`src/rtl/uart8250_drv.sv`:
```
// Byte-stream driver for an 8250/16550-style UART register port: init sequence, LSR polling, THR writes.
// Optional scratch-register self-test during init: define UART8250_DRV_SCR_CHECK_EN.
module uart8250_drv #(
    parameter logic [15:0] DIVISOR    = 16'h000C,
    parameter int          FIFO_DEPTH = 4
) (
    input  logic       clk,
    input  logic       rstn,
    input  logic       in_valid,
    input  logic [7:0] in_data,
    output logic       in_ready,
    output logic       init_done,
    output logic       busy,
    output logic       scr_err,
    output logic       rvalid,
    output logic [2:0] raddr,
    input  logic [7:0] rdata,
    output logic       wvalid,
    output logic [2:0] waddr,
    output logic [7:0] wdata
);
    localparam int AW = (FIFO_DEPTH > 1) ? $clog2(FIFO_DEPTH) : 1;
    localparam int CW = AW + 1;

    localparam logic [2:0] A_THR = 3'd0, A_IER = 3'd1, A_FCR = 3'd2, A_LCR = 3'd3,
                           A_LSR = 3'd5, A_SCR = 3'd7;

    typedef enum logic [3:0] {
        S_INIT_LCR0, S_INIT_DLL, S_INIT_DLM, S_INIT_LCR1, S_INIT_FCR, S_INIT_IER,
`ifdef UART8250_DRV_SCR_CHECK_EN
        S_SCR_WR, S_SCR_RD, S_SCR_CHK,
`endif
        S_IDLE, S_POLL_RD, S_POLL_WAIT, S_WR_THR
    } state_t;

    state_t        r_state, w_state_nxt;
    logic          r_gap;
    logic [7:0]    r_mem [FIFO_DEPTH];
    logic [AW-1:0] r_rd_ptr, r_wr_ptr;
    logic [CW-1:0] r_count, w_count_nxt;
    logic          r_in_ready, r_init_done, r_busy;
    logic          r_rvalid, r_wvalid;
    logic [2:0]    r_raddr, r_waddr;
    logic [7:0]    r_wdata;

    logic          w_push, w_pop, w_wr, w_rd, w_done;
    logic [2:0]    w_addr;
    logic [7:0]    w_data, w_head;
    logic          w_unused;

    assign w_push   = in_valid && r_in_ready;
    assign w_head   = r_mem[r_rd_ptr];
    assign w_unused = ^{rdata[7:6], rdata[4:0]};

    // r_gap stalls the FSM for one cycle after every strobe: it spaces the
    // strobes apart and lets read data arrive before the *_WAIT/CHK state samples it.
    always_comb begin
        w_state_nxt = r_state;
        w_wr        = 1'b0;
        w_rd        = 1'b0;
        w_addr      = 3'd0;
        w_data      = 8'h00;
        w_pop       = 1'b0;
        w_done      = 1'b0;
        if (!r_gap) begin
            case (r_state)
                S_INIT_LCR0: begin w_wr = 1'b1; w_addr = A_LCR; w_data = 8'h80;          w_state_nxt = S_INIT_DLL;  end
                S_INIT_DLL:  begin w_wr = 1'b1; w_addr = A_THR; w_data = DIVISOR[7:0];   w_state_nxt = S_INIT_DLM;  end
                S_INIT_DLM:  begin w_wr = 1'b1; w_addr = A_IER; w_data = DIVISOR[15:8];  w_state_nxt = S_INIT_LCR1; end
                S_INIT_LCR1: begin w_wr = 1'b1; w_addr = A_LCR; w_data = 8'h03;          w_state_nxt = S_INIT_FCR;  end
                S_INIT_FCR:  begin w_wr = 1'b1; w_addr = A_FCR; w_data = 8'h07;          w_state_nxt = S_INIT_IER;  end
                S_INIT_IER: begin
                    w_wr   = 1'b1;
                    w_addr = A_IER;
                    w_data = 8'h00;
`ifdef UART8250_DRV_SCR_CHECK_EN
                    w_state_nxt = S_SCR_WR;
`else
                    w_state_nxt = S_IDLE;
                    w_done      = 1'b1;
`endif
                end
`ifdef UART8250_DRV_SCR_CHECK_EN
                S_SCR_WR:  begin w_wr = 1'b1; w_addr = A_SCR; w_data = 8'hA5; w_state_nxt = S_SCR_RD;  end
                S_SCR_RD:  begin w_rd = 1'b1; w_addr = A_SCR;                 w_state_nxt = S_SCR_CHK; end
                S_SCR_CHK: begin w_done = 1'b1;                               w_state_nxt = S_IDLE;    end
`endif
                S_IDLE:      if (r_count != '0) w_state_nxt = S_POLL_RD;
                S_POLL_RD:   begin w_rd = 1'b1; w_addr = A_LSR; w_state_nxt = S_POLL_WAIT; end
                S_POLL_WAIT: w_state_nxt = rdata[5] ? S_WR_THR : S_POLL_RD;
                S_WR_THR: begin
                    w_wr        = 1'b1;
                    w_addr      = A_THR;
                    w_data      = w_head;
                    w_pop       = 1'b1;
                    w_state_nxt = S_IDLE;
                end
                default: w_state_nxt = S_INIT_LCR0;
            endcase
        end
    end

    always_comb begin
        w_count_nxt = r_count;
        case ({w_push, w_pop})
            2'b10:   w_count_nxt = r_count + CW'(1);
            2'b01:   w_count_nxt = r_count - CW'(1);
            default: w_count_nxt = r_count;
        endcase
    end

    always_ff @(posedge clk) begin
        if (!rstn) begin
            r_state     <= S_INIT_LCR0;
            r_gap       <= 1'b0;
            r_rd_ptr    <= '0;
            r_wr_ptr    <= '0;
            r_count     <= '0;
            r_in_ready  <= 1'b0;
            r_init_done <= 1'b0;
            r_busy      <= 1'b0;
            r_rvalid    <= 1'b0;
            r_wvalid    <= 1'b0;
            r_raddr     <= 3'd0;
            r_waddr     <= 3'd0;
            r_wdata     <= 8'h00;
        end else begin
            r_state    <= w_state_nxt;
            r_gap      <= w_wr || w_rd;
            r_rvalid   <= w_rd;
            r_wvalid   <= w_wr;
            if (w_rd) r_raddr <= w_addr;
            if (w_wr) begin
                r_waddr <= w_addr;
                r_wdata <= w_data;
            end
            if (w_push) r_wr_ptr <= r_wr_ptr + AW'(1);
            if (w_pop)  r_rd_ptr <= r_rd_ptr + AW'(1);
            r_count    <= w_count_nxt;
            // Ready is registered from the post-update count, so a full FIFO
            // stays not-ready through its pop cycle.
            r_in_ready <= (w_count_nxt != CW'(FIFO_DEPTH));
            r_busy     <= (w_count_nxt != '0) || (w_state_nxt != S_IDLE) || w_wr || w_rd;
            if (w_done) r_init_done <= 1'b1;
        end
    end

    always_ff @(posedge clk) begin
        if (w_push) r_mem[r_wr_ptr] <= in_data;
    end

`ifdef UART8250_DRV_SCR_CHECK_EN
    logic r_scr_err;
    always_ff @(posedge clk) begin
        if (!rstn)                                         r_scr_err <= 1'b0;
        else if (!r_gap && r_state == S_SCR_CHK && rdata != 8'hA5) r_scr_err <= 1'b1;
    end
    assign scr_err = r_scr_err;
`else
    assign scr_err = 1'b0;
`endif

    assign in_ready  = r_in_ready;
    assign init_done = r_init_done;
    assign busy      = r_busy;
    assign rvalid    = r_rvalid;
    assign raddr     = r_raddr;
    assign wvalid    = r_wvalid;
    assign waddr     = r_waddr;
    assign wdata     = r_wdata;
endmodule
```
`config.mk`:
```
export PLATFORM = asap7
export DESIGN_NAME = uart8250_drv
export DESIGN_NICKNAME = d
export VERILOG_FILES = /design/src/rtl/uart8250_drv.sv
export SDC_FILE = /design/constraint.sdc
export NUM_CORES = 1
export LEC_CHECK = 0
export BUFFER_PORTS_ARGS = -buffer_cell BUFx2_ASAP7_75t_R
export CORE_MARGIN = 1
export CORE_UTILIZATION = 25
export CORNER = WC
export DETAILED_ROUTE_END_ITERATION = 8
export GPL_ROUTABILITY_DRIVEN = 0
export SKIP_CTS_REPAIR_TIMING = 1
export SLEW_MARGIN = 0
export SYNTH_ARGS = -nofsm -noshare
export SYNTH_HDL_FRONTEND = slang
export SYNTH_SLANG_ARGS = --single-unit
```
`constraint.sdc`:
```
# times in ps, capacitances in fF
create_clock -name clk -period 425 [get_ports clk]
set_clock_uncertainty 20 [all_clocks]
set_input_delay 21.25 -clock clk [delete_from_list [all_inputs] [get_ports clk]]
set_output_delay 21.25 -clock clk [all_outputs]
set_load 5 [all_outputs]
```
== After elaboration in Yosys (flattened, before gate mapping) ==
Memories as Yosys holds them, arrays and structs flattened. A register that Yosys moved wholly into a read port is not among the register bits.
Index checks and enable logic that the tools add are counted.

* Register bits after elaboration: 31
* Memory bits (writable): 32
* Input port bits: 19
* Output and inout port bits: 20
* Word-level logic and storage cells: 64
* Memories: 1

* Add/subtract/negate cells: 4
* Equality and inequality tests: 13
* Muxes and demuxes: 21
* Reductions and logical operators: 12

{| class="wikitable"
|+ Memory list
! memory !! depth !! bits a word !! rd ports !! clocked after memory_dff !! wr ports !! RTL line !! source
|-
| r_mem || 4 || 8 || 1 || 1 || 1 || 38 || <nowiki>logic [7:0] r_mem [FIFO_DEPTH];</nowiki>
|}

{| class="wikitable"
|+ Operators by type and width
! operator !! count
|-
| $pmux W8 S5 || 1
|-
| $pmux W4 S9 || 1
|-
| $eq A4 B3 Y1 const B || 4
|-
| $mux W4 || 3
|-
| $pmux W3 S4 || 1
|-
| $mux W1 || 10
|-
| $eq A4 B2 Y1 const B || 2
|-
| $eq A4 B4 Y1 const B || 2
|-
| $mux W8 || 1
|-
| $reduce_or A7 Y1 || 1
|-
| $pmux W3 S2 || 1
|-
| $reduce_bool A3 Y1 || 2
|-
| $reduce_or A2 Y1 || 3
|-
| $add A2 B1 Y2 const B || 2
|-
| $eq A4 B1 Y1 const B || 1
|-
| $logic_not A4 Y1 || 1
|-
| $logic_or A1 B1 Y1 || 4
|-
| $mux W2 || 2
|-
| $ne A4 B3 Y1 const B || 1
|-
| $add A3 B1 Y3 const B || 1
|-
| $mux W3 || 1
|-
| $ne A3 B3 Y1 const B || 1
|-
| $sub A3 B1 Y3 const B || 1
|-
| $eq A2 B1 Y1 const B || 1
|-
| other kinds (2) || 2
|}

== Depth between registers and ports, before layout ==
Gate-level depths: netlist (run 1).

* Depth in word-level cells: 9
* Depth in mapped cells: 7
* Gate-level depth less buffers: 6

== Worst setup path after synthesis (run 1) ==
No wires, ideal clock.

* Path type: reg-to-reg
* From: reg r_state[2]
* To: reg r_busy (netlist: busy)
* Library setup time: 28.8 ps
* Arrival time: 367.1 ps
* Data required time: 376.2 ps
* Setup slack: 9.1 ps
* Stages on the path, launching flop included: 7
* Buffers on the path: 0
* Period minus slack after synthesis: 415.9 ps
* Cells stage by stage: DFFHQNx1 -> NAND2x1 -> OR4x1 -> NOR2x1 -> AO32x2 -> XNOR2x1 -> OA31x2

* Cells in the longest elaborated chain, start to end: 9
* Elaborated cells between the ends (all ways): 29
* Those cells by class: 12 x eq/ne; 10 x mux; 7 x reduce/logical

{| class="wikitable"
|+ Ends and longest elaborated chain
! what !! RTL line !! source
|-
| start, declared || 36 || <nowiki>state_t r_state, w_state_nxt;</nowiki>
|-
| start signal, assigned || 128 || <nowiki>r_state <= w_state_nxt;</nowiki>
|-
| $eq A4 B4 Y1 || 66 || <nowiki>case (r_state)</nowiki>
|-
| $mux W1 || 66 ||
|-
| $mux W1 || 65 || <nowiki>if (!r_gap) begin</nowiki>
|-
| $eq A2 B1 Y1 / $eq A2 B2 Y1 (equally long branches) || 105 || <nowiki>case ({w_push, w_pop})</nowiki>
|-
| $pmux W3 S2 || 105 ||
|-
| $reduce_bool A3 Y1 || 143 || <nowiki>r_busy <= (w_count_nxt != '0) || (w_state_nxt != S_IDLE) || w_wr || w_rd;</nowiki>
|-
| $logic_or A1 B1 Y1 (2 in a row) || 143 ||
|-
| $logic_or A1 B1 Y1 (*) || 143 ||
|-
| end signal, assigned || 143 ||
|-
| end, declared || 41 || <nowiki>logic r_in_ready, r_init_done, r_busy;</nowiki>
|}

Every way passes the cells marked *; elsewhere a longest branch is shown, timed or not.
A chain may end at the register's enable or synchronous reset.

== Final worst setup path (run 1) ==
* From: reg r_state[1]
* To: reg r_busy (netlist: busy)

The elaborated chain is that of the path after synthesis.

==> run_results.csv, run 1 <==
group,metric,value,unit
worst_setup_path,startpoint_type,"flop",
timing,slew_viol_final,0,
placement,place_area,49.2,sq um
floorplanning,ios,39,
global_routing,grt_first_pass_wirelength,1.25,mm
pwr,p_clk_share,27.4,%
worst_setup_path,criticalPathCategory,"reg2reg",
logic_synthesis,synth.distinct_cells,30,
timing,setup_viol,0,
detailed_routing,wl,795,um
timing,post-route-min-period,413,ps
cts,clock_latency,90,ps
global_routing,grt_pass1_vias,2787,
logic_synthesis,async_flop_share,0,%
worst_setup_path,rr_worst_depth,7,
detailed_routing,drc,0,
pwr,vdd_drop_max,1.44,mV
logic_synthesis,netlist_area,44.1,sq um
worst_setup_path,cp_data_required_time,495,ps
pwr,comb_power_share,21.6,%
detailed_routing,initialDrtViolationCount,54,
logic_synthesis,seq_area_frac_synth,42.9,%
timing,final.period_utilization,97.2,%
global_routing,track_usage,4.26,%
cts,cts_tree,"built",
cts,htree_levels,3,
logic_synthesis,syn_avg_cell_area,0.126,sq um
finish,final_cells,526,
logic_synthesis,synth-seq-cells,65,
global_routing,grt_max_degree,18,
pwr,power_switching_share,25.7,%
worst_setup_path,slowest_delay,104,ps
run,maxCapViolCount,0,
floorplanning,die_area,234,sq um
detailed_routing,wl_m3,375,um
floorplanning,die_w,15.3,um
floorplanning,core_region_area,171,sq um
pwr,power.internal,272,uW
placement,io_buffer_count,30,
detailed_routing,wl_m4,58,um
pwr,power_density,6870,mW/mm^2
cts,numCtsBuffers,9,
finish,drive_above_1_share,44.9,%
worst_setup_path,cpMaxStageDelayCell,"DFFHQNx1",
finish,design_area,53.3,sq um
timing,slew_headroom,72.7,%
placement,placed_cells,479,
floorplanning,die_h,15.3,um
global_routing,grt-ovfl-total,0,
logic_synthesis,ys_warn_count,1,
cts,clock-sinks,65,
worst_setup_path,worstPathArrival,483,ps
logic_synthesis,ys.flop_type,"DFFHQNx1",
worst_setup_path,crit_fanout,5,
cts,cts_buffer_depth,2,
detailed_routing,firstDrtPassIters,3,
worst_setup_path,crit_path_end_kind,"flop",
pwr,leakage,0.669,uW
pwr,p_seq_share,51.0,%
hold_path,hold-path-cell-count,4,
detailed_routing,via_per_inst,5.84,
timing,worstMarginPinSlew,87.4,ps
status,outcome,"completed",
detailed_routing,ant_nets,0,
detailed_routing,wl_per_cell,1.51,um
detailed_routing,drt-m2-wl,334,um
finish,nets,444,
timing,hold_violations,0,
pwr,switchingPower,94.1,uW
floorplanning,rows,48,
detailed_routing,via_count,3072,
finish,area_growth,20.9,%
logic_synthesis,synthesis.nets,370,
hold_path,min_path_type,"in2reg",
cts,clk_pin_slew_worst_paths,32,ps
floorplanning,initial_core_util,25.7,%
worst_setup_path,crit_chain,"BUFx3 > NOR2x1 > OA211x2 > AO21x1 > OR2x2 > OR5x1 > OA31x2",
timing,fmax,2420,MHz
logic_synthesis,syn_inst,351,
placement,dp_hpwl,573,um
finish,antenna_cells,0,
timing,finalHoldWorstSlack,3.73,ps
cts,cts-root-buf,"BUFx4",
-- final timing paths --
check	from	endpoint	slack, ps
setup reg to reg	r_state[1]$_SDFF_PN0_	busy$_SDFF_PN0_	12
setup / recovery	r_state[1]$_SDFF_PN0_	busy$_SDFF_PN0_	12
hold / removal	in_data[4]	r_mem[0][4]$_DFFE_PP_	4
hold reg to reg	waddr[2]$_SDFFE_PN0P_	waddr[2]$_SDFFE_PN0P_	60
-- metrics by stage --
step,total power (uW),setup slack (ps),utilization [%],TNS (ps)
final,366,12.1,31.1,0
after global routing,378,-1.13,31.1,-1.13
after CTS,361,5.20,29.7,0
after detailed placement,265,4.78,28.7,0
after global placement,264,6.96,28.7,0
after floorplan,254,9.11,-,0
-- state kept, by name, indices dropped and copies added (netlist names), named ones only --
register,flops
busy,1
in_ready,1
init_done,1
r_count,3
r_gap,1
r_mem,32
r_rd_ptr,2
r_state,4
r_wr_ptr,2
raddr,3
rvalid,1
waddr,3
wdata,8
wvalid,1
-- routing by layer --
metal / part of all wire, % / GRT usage, %
M2: 42 / 9.09
M3: 47 / 7.87
M4: 7.3 / 1.99
M5: 3.3 / 2.02
M6: 0 / 0
M7: 0 / 0
-- logic make-up after synthesis --
logic type | Yosys count | share of synthesized area (%)
buffers and inverters | 73 | 9.48
AOI/OAI and AO/OA | 95 | 22.7
xor gates and xnor gates | 7 | 2.64
and+or+nand+nor | 110 | 22.1
other | 1 | 0.0991
DFF | 65 | 42.9
-- synthesized netlist by cell type, types with 7 or more instances --
cell type / instances / area (sq um)
OR2x2: 7 / 0.612
OA211x2: 20 / 2.33
OR3x1: 11 / 0.962
AO21x1: 23 / 2.01
NAND2x1: 42 / 3.67
INVx1: 45 / 1.97
NOR2x1: 14 / 1.22
OA21x2: 36 / 3.67
DFFHQNx1: 65 / 19.0
AND3x1: 13 / 1.14
AND2x2: 16 / 1.40
BUFx2: 22 / 1.60
-- placed cells by master, fill, tap and decap left out, drive strengths merged --
cell type and count:
XOR2 2, AO32 6, OR5 1, AND4 4, NOR2 14, TIELO 1
OR2 7, AOI21 2, AND3 13, OA211 20, XNOR2 5, INV 47
AND2 16, DFFHQN 65, OR3 11, OA31 1, BUF 105, AND5 1
NAND2 42, AO21 23, AO22 2, OAI21 5, OA21 36, OR4 1
-- worst max-delay path, delay by kind of cell, from the launching register on --
family | cells | cell delay, ps
AO/OA/AOI/OAI | 3 | 123
buffers and inverters | 1 | 41
flip-flops | 1 | 104
AND/OR/NAND/NOR | 3 | 125
-- area by class of cell --
class | count | area, sq um
inverter | 46 | 2.03
tap | 96 | 2.80
sequential | 65 | 19.0
timing repair buffer | 90 | 6.77
clock buffer | 15 | 1.62
fill | 811 | 118
clock inverter | 1 | 0.0729
multi-input combinational | 212 | 21.1
tie | 1 | 0.0437
-- power by group through the flow --
stage	clock [uW]	combinational [uW]	sequential, uW
after floorplan	0	63.7	191
after global placement	0	71.7	192
after detailed placement	0	72.3	192
after CTS	101	72.7	187
after global routing	106	84.0	188
final	100	79.2	187
Note: power is estimated with default switching activity, not from simulation.
==> run 2, diff against run 1 <==
==> constraint.sdc (replaced) <==
# times in ps, capacitances in fF
create_clock -name clk -period 471 [get_ports clk]
set_clock_uncertainty 20 [all_clocks]
set_input_delay 23.55 -clock clk [delete_from_list [all_inputs] [get_ports clk]]
set_output_delay 23.55 -clock clk [all_outputs]
set_load 5 [all_outputs]
==> run 2 against run 1 <==
  * Register-to-register slack better by 19 ps
  * Largest power group unchanged
  * Final cell count shrank 5.9%
  * Setup slack better by 19 ps
  * Sequential power is 9.6% lower
  * Final area is 4.5% lower
  * Critical path depth down 1
  * Flip-flop and latch count unchanged
  * Via count fell by 4.9%
==> run_results.csv, run 2 (same netlist as run 1, synthesis figures left out) <==
group,metric,value,unit
status,outcome,"completed",
finish,final_common_cell,"DFFHQNx1",
placement,place_area,48.0,sq um
finish,drive_above_1_share,40.4,%
cts,numCtsBuffers,9,
cts,clk_pin_slew_worst_paths,31,ps
floorplanning,die_h,15.3,um
cts,cts-root-buf,"BUFx4",
detailed_routing,via_count,2920,
global_routing,grt_pass1_vias,2615,
worst_setup_path,r2r_end,"busy$_SDFF_PN0_",
detailed_routing,initialDrtViolationCount,57,
run,maxCapViolCount,0,
cts,cts_tree,"built",
pwr,comb_power_share,20.3,%
worst_setup_path,rr_worst_depth,6,
finish,antenna_cells,0,
detailed_routing,via_per_inst,5.90,
hold_path,min-delay-start,"in_data[6]",
finish,area_growth,15.5,%
worst_setup_path,crit_fanout,9,
worst_setup_path,crit_path_end_kind,"flop",
floorplanning,ios,39,
pwr,total_power,327,uW
floorplanning,rows,48,
timing,final.period_utilization,93.3,%
global_routing,grt_max_degree,32,
global_routing,grt_first_pass_wirelength,1.20,mm
cts,htree_levels,3,
worst_setup_path,criticalPathCategory,"reg2reg",
finish,layout_common_cells,"DFFHQNx1 (65), BUFx2 (58), INVx1 (45)",
worst_setup_path,worstPathArrival,507,ps
floorplanning,die_w,15.3,um
hold_path,hold-path-cell-count,4,
global_routing,grt-ovfl-total,0,
floorplanning,die_area,234,sq um
worst_setup_path,startpoint_type,"flop",
detailed_routing,wl,758,um
pwr,vdd_drop_max,1.41,mV
detailed_routing,ant_nets,0,
finish,largest_reg_flops,32,
detailed_routing,drc,0,
timing,hold_violations,0,
timing,post-route-min-period,440,ps
placement,dp_hpwl,552,um
timing,slew_headroom,27.9,%
cts,cts_buffer_depth,2,
detailed_routing,wl_per_cell,1.53,um
timing,fmax,2270,MHz
finish,design_area,51.0,sq um
pwr,power_switching_share,25.2,%
finish,n_fill_cell,781,
pwr,leakage,0.624,uW
timing,worstMarginPinSlew,231,ps
floorplanning,core_region_area,171,sq um
worst_setup_path,ff2ff_setup_slack,31,ps
finish,regArea,19.0,sq um
finish,largest-register,"r_mem",
worst_setup_path,r2r_start,"r_state[2]$_SDFF_PN0_",
global_routing,track_usage,4.07,%
cts,clock-sinks,65,
cts,clock_latency,89,ps
pwr,power_density,6410,mW/mm^2
timing,slew_viol_final,0,
pwr,p_clk_share,28.1,%
pwr,power.internal,244,uW
timing,rsz0062_at_grt,"no",
timing,tns,0,ps
worst_setup_path,cp_data_required_time,539,ps
pwr,p_seq_share,51.6,%
hold_path,min_path_type,"in2reg",
pwr,switchingPower,82.3,uW
placement,io_buffer_count,30,
hold_path,hold_end,"r_mem[0][6]$_DFFE_PP_",
detailed_routing,firstDrtPassIters,2,
finish,nets,414,
floorplanning,initial_core_util,25.7,%
finish,multi_input_area,21.0,sq um
timing,setup_viol,0,
-- run 2: changes by cell type in the layout (fill, tap and decap cells not counted), sizes merged --
cell / previous run / this run
BUF: 105 / 74
-- run 2: worst max-delay path, cell delays in order, from the launching register on --
cell and delay (ps):
DFFHQNx1 111, BUFx2 59, AO21x1 35, AO22x1 49, AND2x2 51, OR5x1 72, OA31x2 41
-- run 2: per-stage QoR --
stage / worst slack (ps) / hold WS, ps / utilization, % / instances
after detailed placement: 29.7 / 49.8 / 28.0 / 463
after CTS: 30.9 / -51.4 / 29.0 / 478
after floorplan: 55.1 / 16.3 / - / 351
after global placement: 35.3 / 49.0 / 28.0 / 463
after global routing: 16.0 / 0.695 / 29.7 / 495
final: 31.4 / 4.39 / 29.7 / 495
-- run 2: per-layer routing --
| metal | up-vias | GRT usage (%) | wire length, um |
|---|---|---|---|
| M2 | 1540 | 9.29 | 343 |
| M5 | 0 | 1.91 | 24 |
| M4 | 26 | 1.72 | 57 |
| M7 | - | 0 | 0 |
| M3 | 122 | 7.16 | 332 |
| M1 | 1232 | - | - |
| M6 | 0 | 0 | 0 |
-- run 2: power groups by stage --
stage / combinational, uW / sequential (uW) / clock (uW)
floorplan: 57.5 / 172 / 0
global placement: 63.7 / 173 / 0
detailed placement: 64.2 / 173 / 0
CTS: 64.6 / 169 / 93.7
global route: 69.7 / 170 / 97.7
finish: 66.3 / 169 / 91.8
-- run 2: area by class of cell --
type / count / area share (%)
multi-input combinational: 212 / 41.1
sequential: 65 / 37.2
inverter: 46 / 3.98
tie: 1 / 0.0858
clock buffer: 14 / 3.20
timing repair buffer: 60 / 8.78
tap: 96 / 5.49
clock inverter: 1 / 0.143
-- run 2: how the worst max path moves through the flow --
stage / slack [ps] / cells past startpoint / end / start
2_1_floorplan: 55 / 6 / busy$_SDFF_PN0_ / r_state[2]$_SDFF_PN0_
3_5_place_dp: 30 / 6 / busy$_SDFF_PN0_ / r_state[2]$_SDFF_PN0_
5_1_grt: 16 / 6 / busy$_SDFF_PN0_ / r_state[2]$_SDFF_PN0_
4_1_cts: 31 / 6 / busy$_SDFF_PN0_ / r_state[2]$_SDFF_PN0_
6_report: 31 / 6 / busy$_SDFF_PN0_ / r_state[2]$_SDFF_PN0_
3_3_place_gp: 35 / 6 / busy$_SDFF_PN0_ / r_state[2]$_SDFF_PN0_
==> run 3, diff against run 2 <==
--- a/config.mk
+++ b/config.mk
@@ -11,7 +11,6 @@
 export CORNER = WC
 export DETAILED_ROUTE_END_ITERATION = 8
 export GPL_ROUTABILITY_DRIVEN = 0
-export SKIP_CTS_REPAIR_TIMING = 1
 export SLEW_MARGIN = 0
 export SYNTH_ARGS = -nofsm -noshare
 export SYNTH_HDL_FRONTEND = slang
==> constraint.sdc (replaced) <==
# times in ps, capacitances in fF
create_clock -name clk -period 460 [get_ports clk]
set_clock_uncertainty 20 [all_clocks]
set_input_delay 23 -clock clk [delete_from_list [all_inputs] [get_ports clk]]
set_output_delay 23 -clock clk [all_outputs]
set_load 1 [all_outputs]
==> run 3 against run 2 <==
  * Core utilization rose by 0.51 points
  * Worst hold slack improved by 0.11 ps
  * Critical endpoint unchanged
  * Clock power rose by 6.4%
  * Largest power group unchanged
  * Fmax rose by 0.98%
  * Largest cell class unchanged
  * Sequential share of layout area fell by 0.63 points
  * Total power rose by 2.9%
==> run_results.csv, run 3 (same netlist as run 1, synthesis figures left out) <==
group,metric,value,unit
timing,slew_headroom,30.6,%
timing,setup_viol,0,
worst_setup_path,crit_fanout,9,
pwr,total_power,336,uW
finish,final_common_cell,"BUFx2",
timing,slew_viol_final,0,
worst_setup_path,cp_top_family,"compound AO/OA/AOI/OAI gates",
finish,multi_input_area,21.0,sq um
pwr,power.internal,251,uW
worst_setup_path,rr_worst_depth,6,
detailed_routing,drc,0,
detailed_routing,initialDrtViolationCount,60,
finish,antenna_cells,0,
global_routing,grt_first_pass_wirelength,1.30,mm
finish,regArea,19.0,sq um
timing,fmax,2300,MHz
cts,cts_buffer_depth,2,
worst_setup_path,crit_chain,"INVx1 > AO21x1 > AO22x1 > AND2x2 > OR5x1 > OA31x2",
timing,tns,0,ps
timing,hold_violations,0,
cts,numCtsBuffers,9,
finish,largest-register,"r_mem",
detailed_routing,via_count,2985,
floorplanning,rows,48,
pwr,p_clk_share,29.1,%
cts,clock-sinks,65,
worst_setup_path,critical_path_depth,6,
floorplanning,ios,39,
floorplanning,die_w,15.3,um
worst_setup_path,ff2ff_setup_slack,25,ps
worst_setup_path,endpoint,"busy$_SDFF_PN0_",
worst_setup_path,cp_data_required_time,525,ps
cts,clk_pin_slew_worst_paths,31,ps
global_routing,grt-ovfl-total,0,
worst_setup_path,cpMaxStageDelayCell,"DFFHQNx1",
finish,n_fill_cell,775,
cts,clock_latency,92,ps
cts,htree_levels,3,
worst_setup_path,startpoint_type,"flop",
cts,cts_tree,"built",
timing,post-route-min-period,435,ps
pwr,comb_power_share,19.6,%
global_routing,grt_max_degree,32,
status,outcome,"completed",
worst_setup_path,worstPathArrival,500,ps
worst_setup_path,slowest_delay,104,ps
global_routing,grt_pass1_vias,2816,
hold_path,min_path_type,"in2reg",
worst_setup_path,worstSetupStartpoint,"r_state[0]$_SDFF_PN0_",
finish,layout_common_cells,"BUFx2 (67), DFFHQNx1 (65), INVx1 (45)",
finish,largest_reg_flops,32,
floorplanning,die_area,234,sq um
pwr,power_density,6490,mW/mm^2
finish,drive_above_1_share,42.0,%
detailed_routing,ant_nets,0,
detailed_routing,firstDrtPassIters,3,
pwr,p_seq_share,51.3,%
timing,worstMarginPinSlew,222,ps
pwr,vdd_drop_max,1.62,mV
detailed_routing,via_per_inst,5.90,
worst_setup_path,r2r_start,"r_state[0]$_SDFF_PN0_",
worst_setup_path,path_buf_inv,1,
worst_setup_path,criticalPathCategory,"reg2reg",
worst_setup_path,crit_path_end_kind,"flop",
cts,cts-root-buf,"BUFx4",
floorplanning,core_region_area,171,sq um
pwr,power_switching_share,25.3,%
finish,design_area,51.8,sq um
floorplanning,initial_core_util,25.7,%
finish,nets,425,
cts,post-cts-setup-buffers,0,
timing,final.period_utilization,94.6,%
detailed_routing,wl,788,um
placement,place_area,48.4,sq um
floorplanning,die_h,15.3,um
timing,rsz0062_at_grt,"no",
global_routing,track_usage,4.40,%
placement,io_buffer_count,30,
finish,area_growth,17.4,%
pwr,leakage,0.640,uW
detailed_routing,wl_per_cell,1.56,um
worst_setup_path,r2r_end,"busy$_SDFF_PN0_",
pwr,switchingPower,85.0,uW
placement,dp_hpwl,572,um
run,maxCapViolCount,0,
[run 3: per-layer routing]
| metal | global-route usage, % | vias to the layer above | wire [um] | part of all wire (%) |
|---|---|---|---|---|
| M7 | 0 | - | 0 | 0 |
| M5 | 1.75 | 0 | 24 | 3.0 |
| M4 | 1.80 | 23 | 65 | 8.2 |
| M1 | - | 1256 | - | - |
| M2 | 9.92 | 1575 | 340 | 43 |
| M3 | 8.14 | 131 | 357 | 45 |
| M6 | 0 | 0 | 0 | 0 |
[run 3: timing repair]
action                                 4_1_cts  5_1_grt
endpoints found under the hold margin       42       11
hold buffers                                18        5
gates resized for setup                      0        0
[run 3: worst min path at each step]
| stage | from | to | slack [ps] | depth (start not counted) |
|---|---|---|---|---|
| after floorplan | in_data[0] | r_mem[0][0]$_DFFE_PP_ | 16 | 1 |
| after global placement | in_data[1] | r_mem[0][1]$_DFFE_PP_ | 48 | 2 |
| after detailed placement | in_data[1] | r_mem[0][1]$_DFFE_PP_ | 49 | 2 |
| after CTS | in_data[6] | r_mem[0][6]$_DFFE_PP_ | 0.7 | 4 |
| after global routing | in_data[3] | r_mem[3][3]$_DFFE_PP_ | 0.1 | 4 |
| final | in_data[2] | r_mem[0][2]$_DFFE_PP_ | 4 | 4 |
[run 3: worst min-delay path, stage by stage]
cell	delay, ps
BUFx2	23
BUFx2	27
BUFx2	31
AO21x1	32
[run 3: final cells by class]
type / count / area share [%]
inverter: 46 / 3.91
tap: 96 / 5.40
clock inverter: 4 / 0.563
timing repair buffer: 71 / 10.2
tie: 1 / 0.0844
clock buffer: 11 / 2.84
multi-input combinational: 212 / 40.4
sequential: 65 / 36.6
[run 3: stage by stage]
step | hold WS [ps] | util [%] | instances | worst slack, ps
6_report | 4.50 | 30.2 | 506 | 24.7
5_1_grt | 0.118 | 30.2 | 506 | 12.7
4_1_cts | 0.683 | 30.0 | 501 | 25.5
3_5_place_dp | 49.3 | 28.2 | 468 | 27.4
3_3_place_gp | 48.5 | 28.2 | 468 | 32.5
2_1_floorplan | 15.7 | - | 351 | 44.1
[run 3: power by group through the flow]
stage | Combinational (uW) | Clock, uW | Sequential, uW
global placement | 62.3 | 0 | 177
floorplan | 56.0 | 0 | 176
detailed placement | 63.0 | 0 | 178
CTS | 65.6 | 99.7 | 173
global route | 70.2 | 105 | 174
finish | 66.0 | 97.7 | 173
